$ cat src/rtl/read_bank_scheduler_if.sv
// Bus bundle between the read agents, the bank scheduler and the banked RAM.
// The scheduler uses the slave view; agents plus RAM together form the master view.
interface read_bank_scheduler_if #(
  parameter int NB_RDAGENT   = 2,
  parameter int ADDR_WIDTH   = 8,
  parameter int DATA_WIDTH   = 32,
  parameter int SELECT_WIDTH = 4
);

  logic [NB_RDAGENT-1:0]              s_rdvalid;
  logic [NB_RDAGENT-1:0]              s_rdready;
  logic [NB_RDAGENT*ADDR_WIDTH-1:0]   s_rdaddr;
  logic [NB_RDAGENT-1:0]              s_rddvalid;
  logic [NB_RDAGENT*DATA_WIDTH-1:0]   s_rddata;
  logic [NB_RDAGENT-1:0]              m_rden;
  logic [NB_RDAGENT*ADDR_WIDTH-1:0]   m_addr;
  logic [NB_RDAGENT*SELECT_WIDTH-1:0] bank_select;
  logic [NB_RDAGENT*DATA_WIDTH-1:0]   m_rddata;

  modport slave (
    input  s_rdvalid, s_rdaddr, m_rddata,
    output s_rdready, s_rddvalid, s_rddata, m_rden, m_addr, bank_select
  );

  modport master (
    output s_rdvalid, s_rdaddr, m_rddata,
    input  s_rdready, s_rddvalid, s_rddata, m_rden, m_addr, bank_select
  );

endinterface

$ cat src/rtl/read_bank_scheduler.sv
// Per-cycle read scheduler in front of a banked RAM.
// Grants at most one agent per bank each cycle with a rotating priority pointer,
// registers the issued read enables/addresses/bank indices, and routes the RAM
// return data back to the issuing agent after RD_LATENCY cycles.
// Optional feature macro: READ_STALL_CNT_EN enables the saturating stall counter;
// without it stall_cnt is tied to zero.
module read_bank_scheduler #(
  parameter int NB_RDAGENT   = 2,
  parameter int ADDR_WIDTH   = 8,
  parameter int DATA_WIDTH   = 32,
  parameter int SELECT_WIDTH = 4,
  parameter int SELECT_RANGE = 3,
  parameter int RD_LATENCY   = 1
) (
  input  logic                 aclk,
  input  logic                 srst,
  read_bank_scheduler_if.slave bus,
  output logic [15:0]          stall_cnt
);

  localparam int PTR_W = (NB_RDAGENT > 1) ? $clog2(NB_RDAGENT) : 1;

  logic [PTR_W-1:0]                   rr_ptr;
  logic [SELECT_RANGE-1:0]            bank [NB_RDAGENT];
  logic [NB_RDAGENT*SELECT_WIDTH-1:0] bank_sel_next;
  logic [NB_RDAGENT-1:0]              grant;
  logic [NB_RDAGENT-1:0]              transfer;
  logic                               collision;
  logic [NB_RDAGENT-1:0]              ret_pipe [RD_LATENCY];
  logic [NB_RDAGENT-1:0]              rddvalid;

  // Position of an agent in the current priority order; 0 is the agent at rr_ptr.
  function automatic int rank_of(input int idx, input int ptr);
    return (idx >= ptr) ? (idx - ptr) : (idx + NB_RDAGENT - ptr);
  endfunction

  // Extract each agent's bank index and its zero-extended bank_select field.
  always_comb begin
    bank_sel_next = '0;
    for (int i = 0; i < NB_RDAGENT; i++) begin
      bank[i] = bus.s_rdaddr[i*ADDR_WIDTH +: SELECT_RANGE];
      bank_sel_next[i*SELECT_WIDTH +: SELECT_WIDTH] = SELECT_WIDTH'(bank[i]);
    end
  end

  // A valid agent wins unless a higher-ranked valid agent targets the same bank.
  always_comb begin
    grant = '0;
    for (int i = 0; i < NB_RDAGENT; i++) begin
      if (!srst && bus.s_rdvalid[i]) begin
        grant[i] = 1'b1;
        for (int j = 0; j < NB_RDAGENT; j++) begin
          if ((j != i) && bus.s_rdvalid[j] && (bank[j] == bank[i]) &&
              (rank_of(j, int'(rr_ptr)) < rank_of(i, int'(rr_ptr)))) begin
            grant[i] = 1'b0;
          end
        end
      end
    end
  end

  assign bus.s_rdready = grant;
  assign transfer      = bus.s_rdvalid & grant;
  assign collision     = |(bus.s_rdvalid & ~grant);

  // Rotate priority after any cycle in which some valid agent was refused.
  always_ff @(posedge aclk) begin
    if (srst) begin
      rr_ptr <= '0;
    end else if (collision) begin
      rr_ptr <= (rr_ptr == PTR_W'(NB_RDAGENT - 1)) ? '0 : rr_ptr + 1'b1;
    end
  end

  // Issue register toward the RAM banks; address and bank track the request bus every cycle.
  always_ff @(posedge aclk) begin
    if (srst) begin
      bus.m_rden      <= '0;
      bus.m_addr      <= '0;
      bus.bank_select <= '0;
    end else begin
      bus.m_rden      <= transfer;
      bus.m_addr      <= bus.s_rdaddr;
      bus.bank_select <= bank_sel_next;
    end
  end

  // Return pipe tracking which agents have a read in flight at each latency stage.
  always_ff @(posedge aclk) begin
    if (srst) begin
      for (int k = 0; k < RD_LATENCY; k++) begin
        ret_pipe[k] <= '0;
      end
    end else begin
      ret_pipe[0] <= bus.m_rden;
      for (int k = 1; k < RD_LATENCY; k++) begin
        ret_pipe[k] <= ret_pipe[k-1];
      end
    end
  end

  assign rddvalid       = ret_pipe[RD_LATENCY-1];
  assign bus.s_rddvalid = rddvalid;

  // Pass RAM data straight to its agent, zeroed when no return is due.
  always_comb begin
    bus.s_rddata = '0;
    for (int i = 0; i < NB_RDAGENT; i++) begin
      if (rddvalid[i]) begin
        bus.s_rddata[i*DATA_WIDTH +: DATA_WIDTH] = bus.m_rddata[i*DATA_WIDTH +: DATA_WIDTH];
      end
    end
  end

`ifdef READ_STALL_CNT_EN
  // Count collision cycles, sticking at the maximum value.
  always_ff @(posedge aclk) begin
    if (srst) begin
      stall_cnt <= 16'h0000;
    end else if (collision && (stall_cnt != 16'hFFFF)) begin
      stall_cnt <= stall_cnt + 16'd1;
    end
  end
`else
  assign stall_cnt = 16'h0000;
`endif

endmodule

$ cat src/flat_wrapper.sv
// flat-port wrapper written by rule: the top's interface ports become plain ports
module read_bank_scheduler_flat 
#(
  parameter int NB_RDAGENT   = 2,
  parameter int ADDR_WIDTH   = 8,
  parameter int DATA_WIDTH   = 32,
  parameter int SELECT_WIDTH = 4,
  parameter int SELECT_RANGE = 3,
  parameter int RD_LATENCY   = 1
)
  (aclk, srst, stall_cnt, bus_s_rdvalid, bus_s_rdaddr, bus_m_rddata, bus_s_rdready, bus_s_rddvalid, bus_s_rddata, bus_m_rden, bus_m_addr, bus_bank_select);
  read_bank_scheduler_if #(.NB_RDAGENT(NB_RDAGENT), .ADDR_WIDTH(ADDR_WIDTH), .DATA_WIDTH(DATA_WIDTH), .SELECT_WIDTH(SELECT_WIDTH)) bus_i ();
  input  logic aclk;
  input  logic srst;
  output logic [15:0] stall_cnt;
  input wire logic [$bits(bus_i.s_rdvalid)-1:0] bus_s_rdvalid;
  input wire logic [$bits(bus_i.s_rdaddr)-1:0] bus_s_rdaddr;
  input wire logic [$bits(bus_i.m_rddata)-1:0] bus_m_rddata;
  output wire logic [$bits(bus_i.s_rdready)-1:0] bus_s_rdready;
  output wire logic [$bits(bus_i.s_rddvalid)-1:0] bus_s_rddvalid;
  output wire logic [$bits(bus_i.s_rddata)-1:0] bus_s_rddata;
  output wire logic [$bits(bus_i.m_rden)-1:0] bus_m_rden;
  output wire logic [$bits(bus_i.m_addr)-1:0] bus_m_addr;
  output wire logic [$bits(bus_i.bank_select)-1:0] bus_bank_select;
  assign bus_i.s_rdvalid = bus_s_rdvalid;
  assign bus_i.s_rdaddr = bus_s_rdaddr;
  assign bus_i.m_rddata = bus_m_rddata;
  assign bus_s_rdready = bus_i.s_rdready;
  assign bus_s_rddvalid = bus_i.s_rddvalid;
  assign bus_s_rddata = bus_i.s_rddata;
  assign bus_m_rden = bus_i.m_rden;
  assign bus_m_addr = bus_i.m_addr;
  assign bus_bank_select = bus_i.bank_select;
  read_bank_scheduler #(.NB_RDAGENT(NB_RDAGENT), .ADDR_WIDTH(ADDR_WIDTH), .DATA_WIDTH(DATA_WIDTH), .SELECT_WIDTH(SELECT_WIDTH), .SELECT_RANGE(SELECT_RANGE), .RD_LATENCY(RD_LATENCY)) u_core (.aclk(aclk), .srst(srst), .bus(bus_i), .stall_cnt(stall_cnt));
endmodule
$ cat config.mk
export PLATFORM = ihp-sg13g2
export DESIGN_NAME = read_bank_scheduler_flat
export DESIGN_NICKNAME = d
export VERILOG_FILES = /design/src/rtl/read_bank_scheduler_if.sv /design/src/rtl/read_bank_scheduler.sv /design/src/flat_wrapper.sv
export SDC_FILE = /design/constraint.sdc
export NUM_CORES = 1
export LEC_CHECK = 0
export BUFFER_PORTS_ARGS = -buffer_cell sg13g2_buf_2
export CORE_MARGIN = 18
export CORE_UTILIZATION = 36
export DETAILED_ROUTE_END_ITERATION = 8
export PLACE_DENSITY = 0.95
export SLEW_MARGIN = 30
export SYNTH_ARGS = -nofsm -noshare
export SYNTH_HDL_FRONTEND = slang
export SYNTH_SLANG_ARGS = --single-unit
$ cat constraint.sdc
create_clock -name aclk -period 1.5 [get_ports aclk]
set_input_delay 0.075 -clock aclk [delete_from_list [all_inputs] [get_ports aclk]]
set_output_delay 0.075 -clock aclk [all_outputs]
set_load 0.02 [all_outputs]
# [After elaboration in Yosys (flattened, before gate mapping)]
# Memories as Yosys holds them, arrays and structs flattened.
# Index checks and enable logic that the tools add are counted.
[totals] ff_bits=27 wordCells=40 ram_bits=2 mem_count=1 out_inout_bits=110 in_bits=84
[op_classes] n_mux=13 reduce_logical=9 addsub=4 n_lt_le_gt_ge=3 n_eq_ne=2 n_bitwise=3
[mem_list] memory="u_core.ret_pipe" depth=1 width=2 rd=1 rd_clocked_by_memory_dff=0 wr=1 line_no="read_bank_scheduler.sv:29" rtl="logic [NB_RDAGENT-1:0] ret_pipe [RD_LATENCY];"
[ops] op="two-way mux 32 bit" count=3
[ops] op="less-than comparator 32 bit" count=2
[ops] op="two-way mux 1 bit" count=9
[ops] op="== test 3 bit" count=2
[ops] op="logical AND 1 bit" count=6
[ops] op="AND 2 bit" count=2
[ops] op="OR reduction 2 bit" count=2
[ops] op="subtractor 1 x 1 -> 2 bit (first input constant)" count=2
[ops] op="subtractor 2 x 1 -> 3 bit (first input constant)" count=1
[ops] op="two-way mux 2 bit" count=1
[ops] op="NOT 2 bit" count=1
[ops] op="adder 1 bit (second input constant)" count=1
[ops] op=">= comparator 1 bit (first input constant)" count=1
[ops] op="zero test 1 bit" count=1

# [Depth between registers and ports, before layout]
[depth] word_depth=9 mapped_depth=3 depth_no_buf=3

# [Worst setup path after synthesis]
# Ideal clock, no wire load.
[synth_timing] kind="register to output" from="memory u_core.ret_pipe[0][0]" to="output port bus_s_rddata[0]" required_time_ns=1.425 t_arrival_ns=0.627 path_stages_with_launch=4 setup_slack_ns=0.798 cell_sequence="dfrbpq_1 buf_1 buf_1 and2_1"
[synth_via] elab_chain_cells=2
[synth_rtl] element="from (decl)" line_no="read_bank_scheduler.sv:29"
[synth_rtl] element="memory read (1 x 2 bit)"
[synth_rtl] element="two-way mux 32 bit" line_no="read_bank_scheduler.sv:109" rtl="if (rddvalid[i]) begin"
[synth_rtl] element="to (decl)" line_no="flat_wrapper.sv:21" rtl="output wire logic [$bits(bus_i.s_rddata)-1:0] bus_s_rddata;"
# No other way between the ends.

# [Worst setup path in the final report]
[layout_timing] from="memory u_core.ret_pipe[0][1]" to="output port bus_s_rddata[57]"
# Same word-level chain as after synthesis.

==> flow_summary_export.csv <==
group,metric,value,unit
critical_path,cp_top_family,"buffers and inverters",
finish,syn_to_final_growth,79.9,%
timing,fmax,954,MHz
clock_tree,ctsResizeCount,0,
synth,synth_top_area_share,46.1,%
global_route,antenna_found_initial,0,
global_route,metal2_usage,21.3,%
synth,avgSynthCellArea,14.3,sq um
global_route,grt_max_degree,9,
clock_tree,post-cts-setup-buffers,0,
clock_tree,cts_buffer_depth,2,
critical_path,critPathLaunchType,"flop",
global_route,grt_overflow,0,
routing,antenna_left,0,
clock_tree,cts_tree,"done",
critical_path,endpoint_kind,"output pin",
routing,firstDrtPassIters,4,
critical_path,crit_cells,4,
pwr,p_leak,145,nW
timing,setup_viol,0,
timing,finalCritPeriodShare,69.9,%
critical_path,startpoint,"u_core.ret_pipe[0][1]",
synth,synth_cells,156,
run,maxCapViolCount,0,
synth,synth_seq_cells,21,
global_route,use_metal4,0,%
synth,yosys_warnings,1,
clock_tree,hold_buffers,0,
worst_hold_path,whs_path_depth,2,
global_route,grt_pass1_vias,1394,
routing,drc,0,
floorplanning,die_w,115,um
critical_path,path_common_cell,"buf_1",
timing,drv_fanout,0,
clock_tree,h-tree-depth,2,
timing,relSlewSlack,94.3,%
critical_path,path_class,"reg2out",
floorplanning,dieHeight,115,um
floorplanning,die_area,13200,sq um
run_status,outcome,"completed",
critical_path,critPathCapture,"bus_s_rddata[57]",
timing,fin_ws,0.452,ns
finish,fillers,334,
place,placement.io_buffers,175,
timing,tns,0,ns
routing,drtIter0Drc,84,
critical_path,worstReg2RegStart,"u_core.rr_ptr",
synth,yosysSeqAreaShare,46.1,%
timing,slew_viol_final,0,
pwr,p_per_area,327,nW/um^2
clock_tree,clock_latency,0.18,ns
critical_path,crit_path_cell_trace,"buf_1 > buf_1 > and2_1 > buf_2",
routing,wl_metal3,3.91,mm
critical_path,arrival,0.97,ns
synth,synth_area_leaders,"dfrbpq_1 46%, and2_1 26%, buf_1 11%, nor2b_1 8.1%, xor2_1 2.0%",
floorplanning,nWellTaps,0,
global_route,grt.busiest_layer,"Metal2",
routing,vias,1456,
synth,yosys.cell_types.count,15,
finish,diodes,0,
routing,wl_per_cell,24.9,um
clock_tree,clk_pin_slew,0.04,ns
synth,yosysTopAreaCell,"dfrbpq_1",
finish,final_layout_size_suffix_gt1_share,51.4,%
routing,metal2_length,4.84,mm
routing,via_per_inst,4.11,
place,place_congestion,0.523,
floorplanning,num_rows,20,
global_route,grt_pass1_wl,11.2,mm
critical_path,cp_num_buf_inv,3,
place,place_ws,0.680,ns
worst_hold_path,holdCritPathClass,"in2reg",
floorplanning,start_util,37.7,%
clock_tree,cts_buffers,5,
routing,finalWirelength,8.80,mm
clock_tree,cts_root_buf,"buf_4",
critical_path,critPathMaxStageDelay,0.23,ns
timing,tightest_slew,0.144,ns
timing,skew,0.00160,ns
timing,fin_crit,1.05,ns
critical_path,crit_fanout,8,
pwr,vdd_drop_max,10600,uV
routing,route.metal4.wl,46,um
finish,nNetsFinal,437,
global_route,grt_usage,8.16,%
critical_path,critPathSlowestCell,"dfrbpq_1",
critical_path,rr_worst_depth,2,
global_route,metal3_usage,12.4,%
timing,rsz0062_at_grt,"false",
clock_tree,clock-sinks,21,
floorplanning,io_pins,194,
synth,netlist_area,2230,sq um
critical_path,crit_required,1.42,ns
place,hpwl,8.11,mm
timing,hold_viol,0,
floorplanning,core-area,5910,sq um
critical_path,r2r_slack,0.96,ns
critical_path,rr_endpoint,"u_core.rr_ptr",
==> registers in the layout, indices dropped and copies added, names as in the netlist <==
name	count
u_core.bus.m_addr	16
u_core.bus.m_rden	2
u_core.ret_pipe	2
u_core.rr_ptr	1
==> cell type report <==
class	instances	area, sq um	share of cell area (%)
clock inverter	3	16.3	0.407
multi-input combinational	99	940	23.4
timing repair buffer	187	1670	41.7
clock buffer	5	72.6	1.81
sequential	21	1030	25.6
tie	39	283	7.05
==> report_power, final <==
part / internal, mW / total, mW / switching [mW]
Sequential: 0.783 / 0.791 / 0.00775
Combinational: 0.129 / 0.276 / 0.147
Clock: 0.128 / 0.245 / 0.116
Total: 1.04 / 1.31 / 0.271
==> synthesized netlist by cell type, drive strengths merged <==
cell type and number:
nand2 1, nor2 1, tielo 1, a21oi 4, dfrbpq 21, tiehi 1
nor3 1, nor2b 20, nand2b 2, buf 34, and2 65, nor4 1
xor2 3, mux2 1
==> placed cells by master (no fill, tap or decap) <==
master	n
nor2b_1	20
nor4_2	1
dfrbpq_1	21
xor2_1	3
tiehi	21
tielo	18
nor2_1	1
buf_1	12
buf_4	5
nand2_1	1
buf_2	175
mux2_1	1
nor3_2	1
nand2b_1	2
a21oi_1	4
and2_1	65
inv_1	3
==> per-layer routing <==
layer	vias to the layer above	part of all wire (%)
Metal3	8	44
Metal1	818	-
Metal2	630	55
Metal5	-	0
Metal4	0	0.52
==> worst min path at each step <==
stage | from | to | slack, ns
after floorplan | bus_s_rdaddr[0] | u_core.bus.m_addr[0] | 0.17
after global placement | srst | u_core.bus.m_addr[8] | 0.22
after detailed placement | bus_s_rdaddr[14] | u_core.bus.m_addr[14] | 0.23
after CTS | bus_s_rdaddr[14] | u_core.bus.m_addr[14] | 0.03
after global routing | bus_s_rdaddr[13] | u_core.bus.m_addr[13] | 0.02
final | bus_s_rdaddr[13] | u_core.bus.m_addr[13] | 0.04
==> through the flow <==
stage          std cells  util [%]  area (sq um)  hold WS, ns  power, mW
2_1_floorplan        193         -          2500        0.165      0.937
5_1_grt              354      67.9          4020       0.0215       1.36
4_1_cts              354      67.9          4020       0.0307       1.32
6_report             354      67.9          4020       0.0371       1.31
3_3_place_gp         346      66.4          3930        0.220       1.07
3_5_place_dp         346      66.4          3930        0.231       1.07
==> cell families after synthesis <==
logic type             Yosys count  share of synthesized area, %
AND/OR/NAND/NOR                 91                          37.7
buffers and inverters           34                          11.1
flip-flops                      21                          46.1
AO/OA/AOI/OAI                    4                          1.63
XOR/XNOR                         3                          1.95
other                            2                         0.650
multiplexers                     1                         0.813
No activity file was read; power rests on OpenSTA's default activity.
